### src/rtl/bitpack_pkg.sv
// Shared types and constants for the bitstream add/multiply accumulator:
// the run-control state encoding and the 16-bit LFSR width, taps and step.
package bitpack_pkg;

    typedef enum logic [1:0] {
        ST_IDLE = 2'd0,
        ST_RUN  = 2'd1,
        ST_DONE = 2'd2
    } state_t;

    localparam int LFSR_W = 16;

    // Fibonacci taps 16,14,13,11 -> bits 15,13,12,10
    localparam logic [LFSR_W-1:0] LFSR_TAPS = 16'hB400;

    function automatic logic [LFSR_W-1:0] lfsr_step(
        input logic [LFSR_W-1:0] s
    );
        return {s[LFSR_W-2:0], ^(s & LFSR_TAPS)};
    endfunction

endpackage

### src/rtl/bit_lfsr.sv
// 16-bit maximal-length Fibonacci LFSR, advances when i_adv is high.
// Ports: i_clk, i_rst_n (async, low), i_adv, o_state (current value).
module bit_lfsr
    import bitpack_pkg::*;
#(
    parameter logic [LFSR_W-1:0] SEED = 16'hACE1
) (
    input  logic              i_clk,
    input  logic              i_rst_n,
    input  logic              i_adv,
    output logic [LFSR_W-1:0] o_state
);

    logic [LFSR_W-1:0] r_state;

    always_ff @(posedge i_clk or negedge i_rst_n) begin
        if (!i_rst_n) begin
            r_state <= SEED;
        end else if (i_adv) begin
            r_state <= lfsr_step(r_state);
        end
    end

    assign o_state = r_state;

endmodule

### src/rtl/bit_addmul_acc.sv
// Stochastic bitstream multiply (AND) and scaled add (mux) with run counters.
// Ports: CLK, RSTN (async, low), START/LEN start a run of LEN valid cycles;
//   IN_VALID/A/SEL feed the bit path; PROD/AVG/BIT_VALID registered bits;
//   BUSY (RUN), DONE (counts valid) + OUT_READY; CNT_PROD, CNT_AVG counts.
// Macro BIT_ADDMUL_LFSR_SEL_EN: AVG select comes from an internal LFSR
//   instead of SEL (SEL is then ignored but still present).
module bit_addmul_acc
    import bitpack_pkg::*;
#(
    parameter int          N_IN  = 4,
    parameter int          LEN_W = 8,
    parameter logic [15:0] SEED  = 16'hACE1
) (
    input  logic                    CLK,
    input  logic                    RSTN,
    input  logic                    START,
    input  logic [LEN_W-1:0]        LEN,
    input  logic                    IN_VALID,
    input  logic [N_IN-1:0]         A,
    input  logic [$clog2(N_IN)-1:0] SEL,
    output logic                    PROD,
    output logic                    AVG,
    output logic                    BIT_VALID,
    output logic                    BUSY,
    output logic                    DONE,
    input  logic                    OUT_READY,
    output logic [LEN_W-1:0]        CNT_PROD,
    output logic [LEN_W-1:0]        CNT_AVG
);

    localparam int SEL_W = $clog2(N_IN);

    if (N_IN < 2 || N_IN > 16 || (N_IN & (N_IN - 1)) != 0) begin : g_bad_n_in
        $error("bit_addmul_acc: N_IN must be a power of two in 2..16");
    end

    if (SEED == 16'h0000) begin : g_bad_seed
        $error("bit_addmul_acc: SEED must be non-zero");
    end

    logic [SEL_W-1:0] w_idx;

`ifdef BIT_ADDMUL_LFSR_SEL_EN
    logic [LFSR_W-1:0] w_lfsr;
    logic              w_unused;

    bit_lfsr #(
        .SEED (SEED)
    ) u_lfsr (
        .i_clk   (CLK),
        .i_rst_n (RSTN),
        .i_adv   (IN_VALID),
        .o_state (w_lfsr)
    );

    assign w_idx    = w_lfsr[SEL_W-1:0];
    assign w_unused = ^{SEL, w_lfsr[LFSR_W-1:SEL_W]};
`else
    assign w_idx = SEL;
`endif

    logic w_pbit;
    logic w_abit;

    assign w_pbit = &A;
    assign w_abit = A[w_idx];

    logic r_prod;
    logic r_avg;
    logic r_bv;

    always_ff @(posedge CLK or negedge RSTN) begin
        if (!RSTN) begin
            r_prod <= 1'b0;
            r_avg  <= 1'b0;
            r_bv   <= 1'b0;
        end else begin
            r_bv <= IN_VALID;
            if (IN_VALID) begin
                r_prod <= w_pbit;
                r_avg  <= w_abit;
            end
        end
    end

    state_t           r_state;
    state_t           w_state_nxt;
    logic [LEN_W-1:0] r_rem;
    logic [LEN_W-1:0] w_rem_nxt;
    logic [LEN_W-1:0] r_cp;
    logic [LEN_W-1:0] w_cp_nxt;
    logic [LEN_W-1:0] r_ca;
    logic [LEN_W-1:0] w_ca_nxt;
    logic             w_load;

    // A new run may begin from IDLE, or straight out of DONE when the
    // counts are being accepted in the same cycle.
    assign w_load = START &
                    ((r_state == ST_IDLE) ||
                     ((r_state == ST_DONE) && OUT_READY));

    always_comb begin
        w_state_nxt = r_state;
        w_rem_nxt   = r_rem;
        w_cp_nxt    = r_cp;
        w_ca_nxt    = r_ca;
        if (w_load) begin
            w_rem_nxt   = LEN;
            w_cp_nxt    = '0;
            w_ca_nxt    = '0;
            w_state_nxt = (LEN != '0) ? ST_RUN : ST_DONE;
        end else begin
            case (r_state)
                ST_RUN: begin
                    if (IN_VALID) begin
                        w_cp_nxt  = r_cp + LEN_W'(w_pbit);
                        w_ca_nxt  = r_ca + LEN_W'(w_abit);
                        w_rem_nxt = r_rem - LEN_W'(1);
                        if (r_rem == LEN_W'(1)) begin
                            w_state_nxt = ST_DONE;
                        end
                    end
                end
                ST_DONE: begin
                    if (OUT_READY) begin
                        w_state_nxt = ST_IDLE;
                    end
                end
                ST_IDLE: begin
                    w_state_nxt = ST_IDLE;
                end
                default: begin
                    w_state_nxt = ST_IDLE;
                end
            endcase
        end
    end

    always_ff @(posedge CLK or negedge RSTN) begin
        if (!RSTN) begin
            r_state <= ST_IDLE;
            r_rem   <= '0;
            r_cp    <= '0;
            r_ca    <= '0;
        end else begin
            r_state <= w_state_nxt;
            r_rem   <= w_rem_nxt;
            r_cp    <= w_cp_nxt;
            r_ca    <= w_ca_nxt;
        end
    end

    assign PROD      = r_prod;
    assign AVG       = r_avg;
    assign BIT_VALID = r_bv;
    assign BUSY      = (r_state == ST_RUN);
    assign DONE      = (r_state == ST_DONE);
    assign CNT_PROD  = r_cp;
    assign CNT_AVG   = r_ca;

endmodule

### config.mk
export PLATFORM = ihp-sg13g2
export DESIGN_NAME = bit_addmul_acc
export DESIGN_NICKNAME = d
export VERILOG_FILES = /design/src/rtl/bitpack_pkg.sv /design/src/rtl/bit_lfsr.sv /design/src/rtl/bit_addmul_acc.sv
export SDC_FILE = /design/constraint.sdc
export NUM_CORES = 1
export LEC_CHECK = 0
export ABC_AREA = 0
export BUFFER_PORTS_ARGS = -buffer_cell sg13g2_buf_2
export CORE_MARGIN = 20
export CORE_UTILIZATION = 45
export CTS_CLUSTER_SIZE = 4
export DETAILED_ROUTE_END_ITERATION = 16
export PLACE_DENSITY = 0.76
export SKIP_LAST_GASP = 1
export SLEW_MARGIN = 0
export SYNTH_ARGS = -nofsm -noshare
export SYNTH_HDL_FRONTEND = slang
export SYNTH_HIERARCHICAL = 1
export SYNTH_SLANG_ARGS = --single-unit
### constraint.sdc
create_clock -name CLK -period 2.38 [get_ports CLK]
set_input_delay 0.119 -clock CLK [delete_from_list [all_inputs] [get_ports CLK]]
set_output_delay 0.119 -clock CLK [all_outputs]
set_load 0.02 [all_outputs]
### Word-level counts from Yosys, hierarchy flattened

Index checks and enable logic that the tools add are counted.

| word-level totals | value |
|---|---|
| flip-flop bits (word level) | 29 |
| latch bits | 0 |
| bits in writable memories | 0 |
| ROM bits | 0 |
| bits of input ports | 19 |
| word-level logic and storage cells | 44 |
| memories kept | 0 |

| cells by class | value |
|---|---|
| $add $sub $neg | 3 |
| multipliers | 0 |
| divide/modulo/power cells | 0 |
| magnitude comparators | 1 |
| eq/ne operators | 6 |
| shifts and indexed selects | 0 |
| multiplexer cells | 17 |
| bitwise logic cells | 1 |
| reductions and logical operators | 9 |

Operators with widths:

| cell | count |
|---|---|
| 8-bit two-way mux | 9 |
| 8-bit by 1-bit adder with 8-bit output | 2 |
| 2-bit two-way mux | 5 |
| 8-bit by 1-bit equality test with 1-bit output (second input constant) | 1 |
| 8-bit nonzero test | 1 |
| 8-bit by 1-bit subtractor with 8-bit output (second input constant) | 1 |
| 3-bit by 1-bit != test with 1-bit output (second input constant) | 2 |
| 2-bit case mux with 2 select lines | 1 |
| 4-bit AND reduction | 1 |
| 2-bit nonzero test | 2 |
| 2-bit by 3-bit < comparator with 1-bit output (second input constant) | 1 |
| 3-bit by 2-bit != test with 1-bit output (second input constant) | 1 |
| 3-bit AND reduction | 1 |
| 1-bit binary-select mux with 2-bit select | 1 |
| 2-bit by 1-bit equality test with 1-bit output (second input constant) | 1 |
| 2-bit equality test (second input constant) | 1 |
| 2-bit logical NOT | 1 |
| 2-bit AND reduction | 1 |
| 1-bit AND | 1 |
| 1-bit logical AND | 1 |
| 1-bit logical OR | 1 |
| 1-bit two-way mux | 1 |

### Depth between registers and ports, before layout

Gate-level depths: netlist of the first run.

| depth | value |
|---|---|
| word-level depth | 6 |
| mapped depth | 6 |
| gate-level depth less buffers | 4 |

### Worst setup path after synthesis of the first run

Ideal clock, no wire load.

| path | value |
|---|---|
| kind | register to register |
| start point | register r_state[0] |
| end point | register r_cp[7], in the netlist CNT_PROD[7] |
| arrival | 892 ps |
| required time | 2258 ps |
| slack | 1366 ps |
| cell stages (with the launch flop) | 6 |
| path through | dfrbpq_1 -> mux2_1 -> a22oi_1 -> buf_4 -> nor4_1 -> mux2_1 |

| between the ends | value |
|---|---|
| cells in the longest elaborated chain, start to end | 6 |
| elaborated cells between the ends (all ways) | 10 |
| classes of those cells | 2 x eq/ne; 1 x mux; 1 x bitwise; 6 x reduce/logical |

RTL lines:

| element | line | RTL |
|---|---|---|
| start, declared | bit_addmul_acc.sv:86 | `state_t r_state;` |
| start signal, assigned | bit_addmul_acc.sv:146 | `r_state <= w_state_nxt;` |
| 2-bit equality test | bit_addmul_acc.sv:100 | `((r_state == ST_DONE) && OUT_READY));` |
| 1-bit logical AND | bit_addmul_acc.sv:100 |  |
| 1-bit logical OR | bit_addmul_acc.sv:99 | `((r_state == ST_IDLE) \|\|` |
| 1-bit AND | bit_addmul_acc.sv:98 | `assign w_load = START &` |
| 2-bit nonzero test (no source line) | -- |  |
| 2-bit AND reduction (no source line) | -- |  |
| end signal, assigned | bit_addmul_acc.sv:148 | `r_cp <= w_cp_nxt;` |
| end, declared | bit_addmul_acc.sv:90 | `logic [LEN_W-1:0] r_cp;` |

Parallel ways exist; a longest one is shown, timed or not.
A chain may end at the register's enable or synchronous reset.

### Worst setup path after layout of the first run

| path | value |
|---|---|
| start point | input IN_VALID |
| end point | register r_ca[6], in the netlist CNT_AVG[6] |

| between the ends | value |
|---|---|
| cells in the longest elaborated chain, start to end | 2 |

RTL lines:

| element | line | RTL |
|---|---|---|
| start, declared | bit_addmul_acc.sv:18 | `input logic IN_VALID,` |
| 2-bit nonzero test (no source line) | -- |  |
| 2-bit AND reduction (no source line) | -- |  |
| end signal, assigned | bit_addmul_acc.sv:149 | `r_ca <= w_ca_nxt;` |
| end, declared | bit_addmul_acc.sv:92 | `logic [LEN_W-1:0] r_ca;` |

Every way passes these cells.

==> results.py, run 1 <==
metrics = {
    "outcome": {
        "status": "finished, final reports clean",
    },
    "route": {
        "postRouteAntennaNets": 0,
        "wl_metal4_um": 112,
        "dr.pass1.iters": 4,
        "wl_per_cell_um": 23.8,
        "wl_metal3_mm": 2.68,
        "avgViaCountPerCell": 5.99,
        "drtIter0Drc": 55,
        "drc": 0,
        "wl_mm": 5.42,
        "num_vias": 1365,
        "wl_metal2_mm": 2.63,
    },
    "global_routing": {
        "grt_pass1_wl_mm": 8.45,
        "grt-ovfl-total": 0,
        "grt_max_degree": 9,
        "grt_pass1_vias": 1387,
        "grt_use_total": 0.0551,
        "antenna_found_initial": 0,
    },
    "synth": {
        "post_synth_xor_area_fraction": 0.0492,
        "yosys.area.top_type": "dfrbpq_1",
        "synth_area_sq_mm": 0.00295,
        "ys_types": 31,
        "muxShareOfSynthArea": 0.0996,
        "ys_seq_area_frac": 0.482,
        "synth.net_count": 191,
        "synthDominantCellAreaShare": 0.482,
        "synthTopCellsByCount": "dfrbpq_1, nor2_1, inv_1",
        "yosys_warnings": 3,
        "synth_area_leaders": "dfrbpq_1, mux2_1, nor2_1",
        "synth_comb_area_leader": "simple AND/OR/NAND/NOR gates",
        "syn_inst": 172,
        "synthSimpleGateAreaFrac": 0.258,
        "ys_ff_latch": 29,
        "synth_most_common_cell": "dfrbpq_1",
        "synth_flop_cell": "dfrbpq_1",
        "synth_compound_area_frac": 0.0596,
        "syn_avg_cell_area_sq_um": 17.2,
    },
    "cells_and_area": {
        "stdcell_count": 228,
        "drive_gt1_frac": 0.228,
        "area.growth.synth_to_final_pct": 17.4,
        "diodes": 0,
        "num-nets-final": 246,
    },
    "setup_path": {
        "end_kind": "flop",
        "path_max_fanout": 8,
        "worstReg2RegEnd": "CNT_AVG[6]",
        "crit_required_ps": 2480,
        "r2r_setup_slack_ps": 1140,
        "timing.rr.start": "r_state[0]",
        "critPathKind": "in2reg",
        "worst_setup_path_start_kind": "input pin",
        "reg2regPathDepth": 5,
        "arrival_ps": 1570,
    },
    "timing": {
        "fanout_violations": 0,
        "drv_slew": 0,
        "worst_pin_slew_ps": 276,
        "holdWs_ps": 67.7,
        "tns_ps": 0,
        "finalHoldViolations": 0,
        "fin_crit_ps": 1470,
        "finClkSkew_ps": 5.30,
        "rsz0062_at_grt": "false",
        "maxClockFrequency_ghz": 0.680,
        "slew_headroom": 0.890,
        "finalCritPeriodShare": 0.618,
        "setup_viol_count_final": 0,
    },
    "hold_path": {
        "holdPathStages": 3,
        "min_to": "r_rem[3]",
        "min-delay-start": "LEN[3]",
        "holdCritPathClass": "in2reg",
    },
    "placed_design": {
        "portBuffers": 39,
        "gp_congestion": 0.545,
        "dp_hpwl_mm": 4.26,
        "place_inst": 215,
    },
    "die": {
        "core-area_sq_mm": 0.00610,
        "io_pins": 40,
        "dieHeight_um": 121,
        "floorplan.initialDensity": 0.484,
        "row_count": 20,
        "die-area_sq_mm": 0.0146,
        "well_tap_count": 0,
        "die_w_um": 121,
    },
    "pwr": {
        "vdd_ir_drop_max_mv": 4.26,
        "power_density_mw_per_mm2": 440,
        "p_comb_frac": 0.237,
        "power.switching_w": 0.000394,
        "p_sw_frac": 0.258,
        "power.share.sequential": 0.594,
        "power_w": 0.00152,
        "p_clk_frac": 0.169,
        "p_int_w": 0.00113,
        "leakagePower_nw": 180,
    },
    "cts": {
        "path_clk_slew_ps": 40,
        "cts-root-buf": "buf_4",
        "cts.sinks": 29,
        "cts_buffer_depth": 2,
        "numCtsBuffers": 9,
        "cts_tree": "done",
        "cts_resized": 0,
        "clk_latency_ps": 220,
        "htreeDepth": 3,
    },
    "flow_run": {
        "drv_cap": 0,
    },
}
metal layers:
metal	track usage	vias up	share of wire
Metal4	0	0	0.021
Metal1	-	737	-
Metal5	0	-	0
Metal2	0.122	598	0.49
Metal3	0.100	30	0.49
critical path, cell delays in order:
cell	delay, ps
dlygate4sd3_1	340
buf_2	80
buf_1	170
mux2_1	140
a22oi_1	140
buf_1	180
nor4_1	210
mux2_1	200
power by group through the flow:
stage | registers, W | clock network (W) | logic (W)
3_3_place_gp | 0.000909 | 0 | 0.000356
5_1_grt | 0.000918 | 0.000286 | 0.000401
2_1_floorplan | 0.000919 | 0 | 0.000236
3_5_place_dp | 0.000912 | 0 | 0.000360
4_1_cts | 0.000905 | 0.000264 | 0.000364
6_report | 0.000906 | 0.000257 | 0.000361
how the worst max path moves through the flow:
stage                     from          end  slack, ps  depth (start not counted)
CTS                   IN_VALID   CNT_AVG[7]        930                          8
global placement      IN_VALID   CNT_AVG[7]       1080                          7
finish                IN_VALID   CNT_AVG[6]        910                          8
global route          IN_VALID   CNT_AVG[7]        840                          8
floorplan           r_state[0]  CNT_PROD[7]       1370                          5
detailed placement    IN_VALID   CNT_AVG[4]       1060                          7
stage by stage:
step,area (sq um),util,setup slack (ps)
after floorplan,2950,-,1370
after global placement,3300,0.541,1080
after CTS,3460,0.568,934
final,3460,0.568,910
after global routing,3460,0.568,844
after detailed placement,3300,0.541,1060
cells by family after synthesis:
| logic type | after synthesis |
|---|---|
| simple gates | 82 |
| flops | 29 |
| buf+inv | 20 |
| compound gates | 17 |
| mux | 14 |
| xor+xnor | 10 |
flip-flops by register name, summed over array words and instances (netlist names):
| signal | count |
|---|---|
| BIT_VALID | 1 |
| PROD | 1 |
| r_state | 2 |
| AVG | 1 |
| r_rem | 8 |
| CNT_AVG | 8 |
| CNT_PROD | 8 |
area by class of cell:
cell class / instances / area, sq um
Multi-Input combinational cell: 123 / 1380
Timing Repair Buffer: 51 / 450
Clock inverter: 3 / 16.3
Fill cell: 340 / 2630
Clock buffer: 9 / 131
Inverter: 13 / 70.8
Sequential cell: 29 / 1420
timing repair:
item / in CTS / in global routing
hold endpoints to repair: 1 / 0
setup buffers: 0 / 0
hold buffers: 1 / 0
cells in the final DEF (no fill, tap or decap), drive strengths merged:
master       instances
a21o                 2
a21oi                2
a221oi               2
a22oi                2
and2                 9
and4                 1
buf                 59
dfrbpq              29
dlygate4sd3          1
inv                 16
mux2                12
mux4                 2
nand2               11
nand2b               3
nand3                5
nand3b               1
nand4                6
nor2                19
nor2b                3
nor3                 6
nor4                13
o21ai                9
or2                  3
or3                  2
xnor2                8
xor2                 2
Note: power is estimated with default switching activity, not from simulation.
==> run 2, diff against run 1 <==
- PLACE_DENSITY: 0.76 -> 0.79
- clock period: 2.38 -> 1.32 ns (I/O delays scaled with it)
==> results.py, run 2 (synthesis gave the netlist of run 1 again) <==
metrics = {
    "outcome": {
        "status": "finished, final reports clean",
    },
    "timing": {
        "finalCritPeriodShare": 0.918,
        "tns_ps": 0,
        "fanout_violations": 0,
        "worst_pin_slew_ps": 261,
        "slew_headroom": 0.896,
        "maxClockFrequency_ghz": 0.825,
        "setup_viol_count_final": 0,
        "fin_crit_ps": 1210,
        "rsz0062_at_grt": "false",
        "finClkSkew_ps": 5.23,
        "drv_slew": 0,
        "finalHoldViolations": 0,
    },
    "cts": {
        "cts_setup_buffers": 0,
        "htreeDepth": 3,
        "numCtsBuffers": 9,
        "cts.sinks": 29,
        "cts-root-buf": "buf_4",
        "cts_buffer_depth": 2,
        "path_clk_slew_ps": 40,
        "cts_tree": "done",
        "clk_latency_ps": 220,
    },
    "cells_and_area": {
        "nFillCells": 345,
        "area.growth.synth_to_final_pct": 18.4,
        "diodes": 0,
        "drive_gt1_frac": 0.224,
        "final_area_sq_mm": 0.00349,
        "num-nets-final": 250,
        "final_cell_mix": "buf_2, dfrbpq_1, nor2_1",
        "layout_commonest_cell": "buf_2",
    },
    "die": {
        "die_w_um": 121,
        "io_pins": 40,
        "core-area_sq_mm": 0.00610,
        "floorplan.initialDensity": 0.484,
        "well_tap_count": 0,
        "row_count": 20,
        "die-area_sq_mm": 0.0146,
        "dieHeight_um": 121,
    },
    "placed_design": {
        "dp_hpwl_mm": 4.39,
        "place_area_sq_mm": 0.00333,
        "gp_congestion": 0.534,
        "portBuffers": 39,
    },
    "route": {
        "num_vias": 1346,
        "wl_metal3_mm": 2.48,
        "wl_per_cell_um": 23.6,
        "drtIter0Drc": 75,
        "postRouteAntennaNets": 0,
        "wl_metal2_mm": 2.93,
        "wl_mm": 5.47,
        "avgViaCountPerCell": 5.80,
        "dr.pass1.iters": 4,
        "drc": 0,
        "wl_metal4_um": 61,
    },
    "hold_path": {
        "min-delay-start": "LEN[4]",
        "holdPathStages": 3,
        "min_to": "r_rem[4]",
        "holdCritPathClass": "in2reg",
    },
    "setup_path": {
        "worstReg2RegEnd": "CNT_AVG[5]",
        "reg2regPathDepth": 5,
        "worst_setup_path_start_kind": "input pin",
        "crit_required_ps": 1420,
        "path_buf_inv": 3,
        "timing.rr.start": "r_state[0]",
        "path_delay_family": "buffers and inverters",
        "arrival_ps": 1310,
        "cp_cell_sequence": "dlygate4sd3_1 -> buf_2 -> mux2_1 -> a22oi_1 -> buf_1 -> nor4_1 -> mux2_1",
        "end_kind": "flop",
        "r2r_setup_slack_ps": 130,
        "critPathKind": "in2reg",
        "path_max_fanout": 5,
        "worst_path_max_delay_cell": "dlygate4sd3_1",
        "crit_path_frequent_cell": "mux2_1",
        "slowest_delay_ps": 350,
    },
    "global_routing": {
        "antenna_found_initial": 0,
        "grt_pass1_wl_mm": 8.74,
        "grt_pass1_vias": 1397,
        "grt-ovfl-total": 0,
        "grt_use_total": 0.0556,
        "grt_max_degree": 9,
    },
    "flow_run": {
        "drv_cap": 0,
    },
    "pwr": {
        "leakagePower_nw": 178,
        "vdd_ir_drop_max_mv": 8.69,
        "power_density_mw_per_mm2": 785,
    },
}
## run 2: changes by cell type in the layout (fill, tap and decap cells not counted)
cell,previous run,this run
buf_1,11,15
## run 2: layout make-up
type | instances | area [sq um] | share of cell area
Clock buffer | 9 | 131 | 0.0374
Clock inverter | 3 | 16.3 | 0.00468
Multi-Input combinational cell | 123 | 1380 | 0.394
Sequential cell | 29 | 1420 | 0.407
Inverter | 13 | 70.8 | 0.0203
Timing Repair Buffer | 55 | 479 | 0.137
## run 2: tightest hold or removal path, cell delays in order
cell and delay (ps):
buf_2 60, nand2_1 30, o21ai_1 40
## run 2: per-layer routing
layer / GRT usage / share of wire / vias up
Metal3: 0.0861 / 0.45 / 18
Metal2: 0.143 / 0.54 / 578
Metal1: - / - / 750
Metal5: 0 / 0 / -
Metal4: 0 / 0.011 / 0
## run 2: stage by stage
step	power, W	utilization	hold WS, ps	std cells	worst slack (ps)
6_report	0.00274	0.573	13.6	232	109
4_1_cts	0.00276	0.573	1.41	232	119
3_5_place_dp	0.00230	0.546	200	219	152
5_1_grt	0.00289	0.573	5.12	232	63.4
3_3_place_gp	0.00228	0.546	201	219	196
2_1_floorplan	0.00208	-	98.2	172	306
## run 2: how the worst max path moves through the flow
stage | startpoint | endpoint | slack, ps | cells after the start
2_1_floorplan | r_state[0] | CNT_PROD[7] | 310 | 5
3_3_place_gp | r_state[0] | CNT_AVG[5] | 200 | 5
3_5_place_dp | r_state[0] | CNT_AVG[7] | 150 | 5
4_1_cts | IN_VALID | CNT_AVG[4] | 120 | 7
5_1_grt | IN_VALID | CNT_PROD[5] | 60 | 7
6_report | IN_VALID | CNT_AVG[5] | 110 | 7
## run 2: repair_timing
action / in CTS / in global routing
hold endpoints to repair: 1 / 0
hold buffers: 1 / 0
setup endpoints to repair: 0 / 0
resized for setup: 0 / 0
## run 2: where the power goes
| group | switching (W) | internal (W) |
|---|---|---|
| registers | 0.000133 | 0.00149 |
| clock network | 0.000206 | 0.000255 |
| logic | 0.000361 | 0.000295 |
| total | 0.000700 | 0.00204 |
==> run 3, diff against run 2 <==
- PLACE_DENSITY: 0.79 -> default
- PLACE_DENSITY_LB_ADDON: default -> 0.3
- clock period: 1.32 -> 1.3 ns (I/O delays scaled with it)
==> results.py, run 3 (synthesis gave the netlist of run 1 again) <==
metrics = {
    "cts": {
        "clk_latency_ps": 220,
        "cts_buffer_depth": 2,
        "cts_resized": 0,
        "numCtsBuffers": 9,
        "htreeDepth": 3,
        "cts-root-buf": "buf_4",
        "cts_setup_buffers": 0,
        "cts.sinks": 29,
        "ctsHoldBuffers": 0,
        "path_clk_slew_ps": 40,
        "cts_tree": "done",
    },
    "pwr": {
        "leakagePower_nw": 181,
        "power_density_mw_per_mm2": 806,
        "vdd_ir_drop_max_mv": 8.18,
    },
    "hold_path": {
        "holdCritPathClass": "in2reg",
        "holdPathStages": 3,
    },
    "global_routing": {
        "grt-ovfl-total": 0,
        "grt_pass1_vias": 1470,
        "antenna_found_initial": 0,
        "grt_use_total": 0.0594,
        "grt_pass1_wl_mm": 9.28,
        "grt_max_degree": 9,
    },
    "setup_path": {
        "end_kind": "flop",
        "path_max_fanout": 6,
        "path_buf_inv": 1,
        "arrival_ps": 1290,
        "path_delay_family": "multiplexers",
        "slowest_delay_ps": 220,
        "crit_path_frequent_cell": "mux2_1",
        "reg2regPathDepth": 5,
        "worst_path_max_delay_cell": "dfrbpq_1",
        "cp_num_cells": 5,
        "critPathKind": "reg2reg",
        "crit_required_ps": 1400,
        "worst_setup_path_start_kind": "flop",
        "cp_cell_sequence": "mux2_1 -> a22oi_1 -> buf_1 -> nor4_1 -> mux2_1",
    },
    "die": {
        "dieHeight_um": 121,
        "well_tap_count": 0,
        "die_w_um": 121,
        "die-area_sq_mm": 0.0146,
        "floorplan.initialDensity": 0.484,
        "core-area_sq_mm": 0.00610,
        "row_count": 20,
        "io_pins": 40,
    },
    "route": {
        "wl_metal3_mm": 2.57,
        "postRouteAntennaNets": 0,
        "num_vias": 1408,
        "wl_per_cell_um": 25.0,
        "wl_mm": 5.80,
        "drc": 0,
        "wl_metal4_um": 86,
        "wl_metal2_mm": 3.15,
        "drtIter0Drc": 68,
        "dr.pass1.iters": 4,
        "avgViaCountPerCell": 6.07,
    },
    "placed_design": {
        "place_inst": 220,
        "portBuffers": 39,
        "place_area_sq_mm": 0.00334,
        "gp_congestion": 0.532,
        "dp_hpwl_mm": 4.66,
    },
    "cells_and_area": {
        "layout_commonest_cell": "buf_2",
        "area.growth.synth_to_final_pct": 18.1,
        "final_cell_mix": "buf_2, dfrbpq_1, nor2_1",
        "final_area_sq_mm": 0.00348,
        "num-nets-final": 250,
        "drive_gt1_frac": 0.224,
        "stdcell_count": 232,
        "diodes": 0,
        "nFillCells": 332,
    },
    "timing": {
        "finalHoldViolations": 0,
        "finClkSkew_ps": 4.06,
        "worst_pin_slew_ps": 235,
        "rsz0062_at_grt": "false",
        "setup_viol_count_final": 0,
        "finalCritPeriodShare": 0.915,
        "slew_headroom": 0.906,
        "fin_crit_ps": 1190,
        "drv_slew": 0,
        "maxClockFrequency_ghz": 0.841,
        "fanout_violations": 0,
        "tns_ps": 0,
    },
    "flow_run": {
        "drv_cap": 0,
    },
    "outcome": {
        "status": "finished, final reports clean",
    },
}
[run 3: cell count changes in the layout (fill, tap and decap cells not counted)]
cell,delta
buf_1,+1
dlygate4sd3_1,-1
[run 3: metal layers]
layer,global-route usage,part of all wire
Metal2,0.152,0.54
Metal3,0.0928,0.44
Metal4,0,0.015
Metal5,0,0
[run 3: path summary, 6_finish.rpt]
path / startpoint / endpoint / slack [ps]
setup / recovery: r_state[0] / CNT_AVG[5] / 110
hold / removal: LEN[3] / r_rem[3] / 10
setup reg to reg: r_state[0] / CNT_AVG[5] / 110
hold reg to reg: CNT_AVG[1] / CNT_AVG[1] / 320
max in group asynchronous: RSTN / r_rem[5] / 900
min in group asynchronous: RSTN / CNT_AVG[3] / 100
[run 3: area by class of cell]
type	count	area, sq um	area share
Clock inverter	3	16.3	0.00469
Sequential cell	29	1420	0.408
Timing Repair Buffer	55	470	0.135
Multi-Input combinational cell	123	1380	0.395
Inverter	13	70.8	0.0203
Clock buffer	9	131	0.0375
[run 3: worst min-delay path, cell delays in order]
cell and delay, ps:
buf_2 60, nand2_1 30, o21ai_1 40
[run 3: metrics by stage]
| stage | setup slack (ps) | hold slack (ps) | util | total power (W) |
|---|---|---|---|---|
| CTS | 114 | 1.09 | 0.571 | 0.00282 |
| global route | 46.4 | 0.241 | 0.571 | 0.00296 |
| global placement | 180 | 233 | 0.547 | 0.00231 |
| detailed placement | 123 | 237 | 0.547 | 0.00234 |
| floorplan | 286 | 97.2 | - | 0.00212 |
| finish | 111 | 10.2 | 0.571 | 0.00281 |
[run 3: report_power, final]
group | switching (W) | internal (W)
logic | 0.000383 | 0.000300
clock network | 0.000217 | 0.000259
registers | 0.000134 | 0.00152
total | 0.000733 | 0.00208
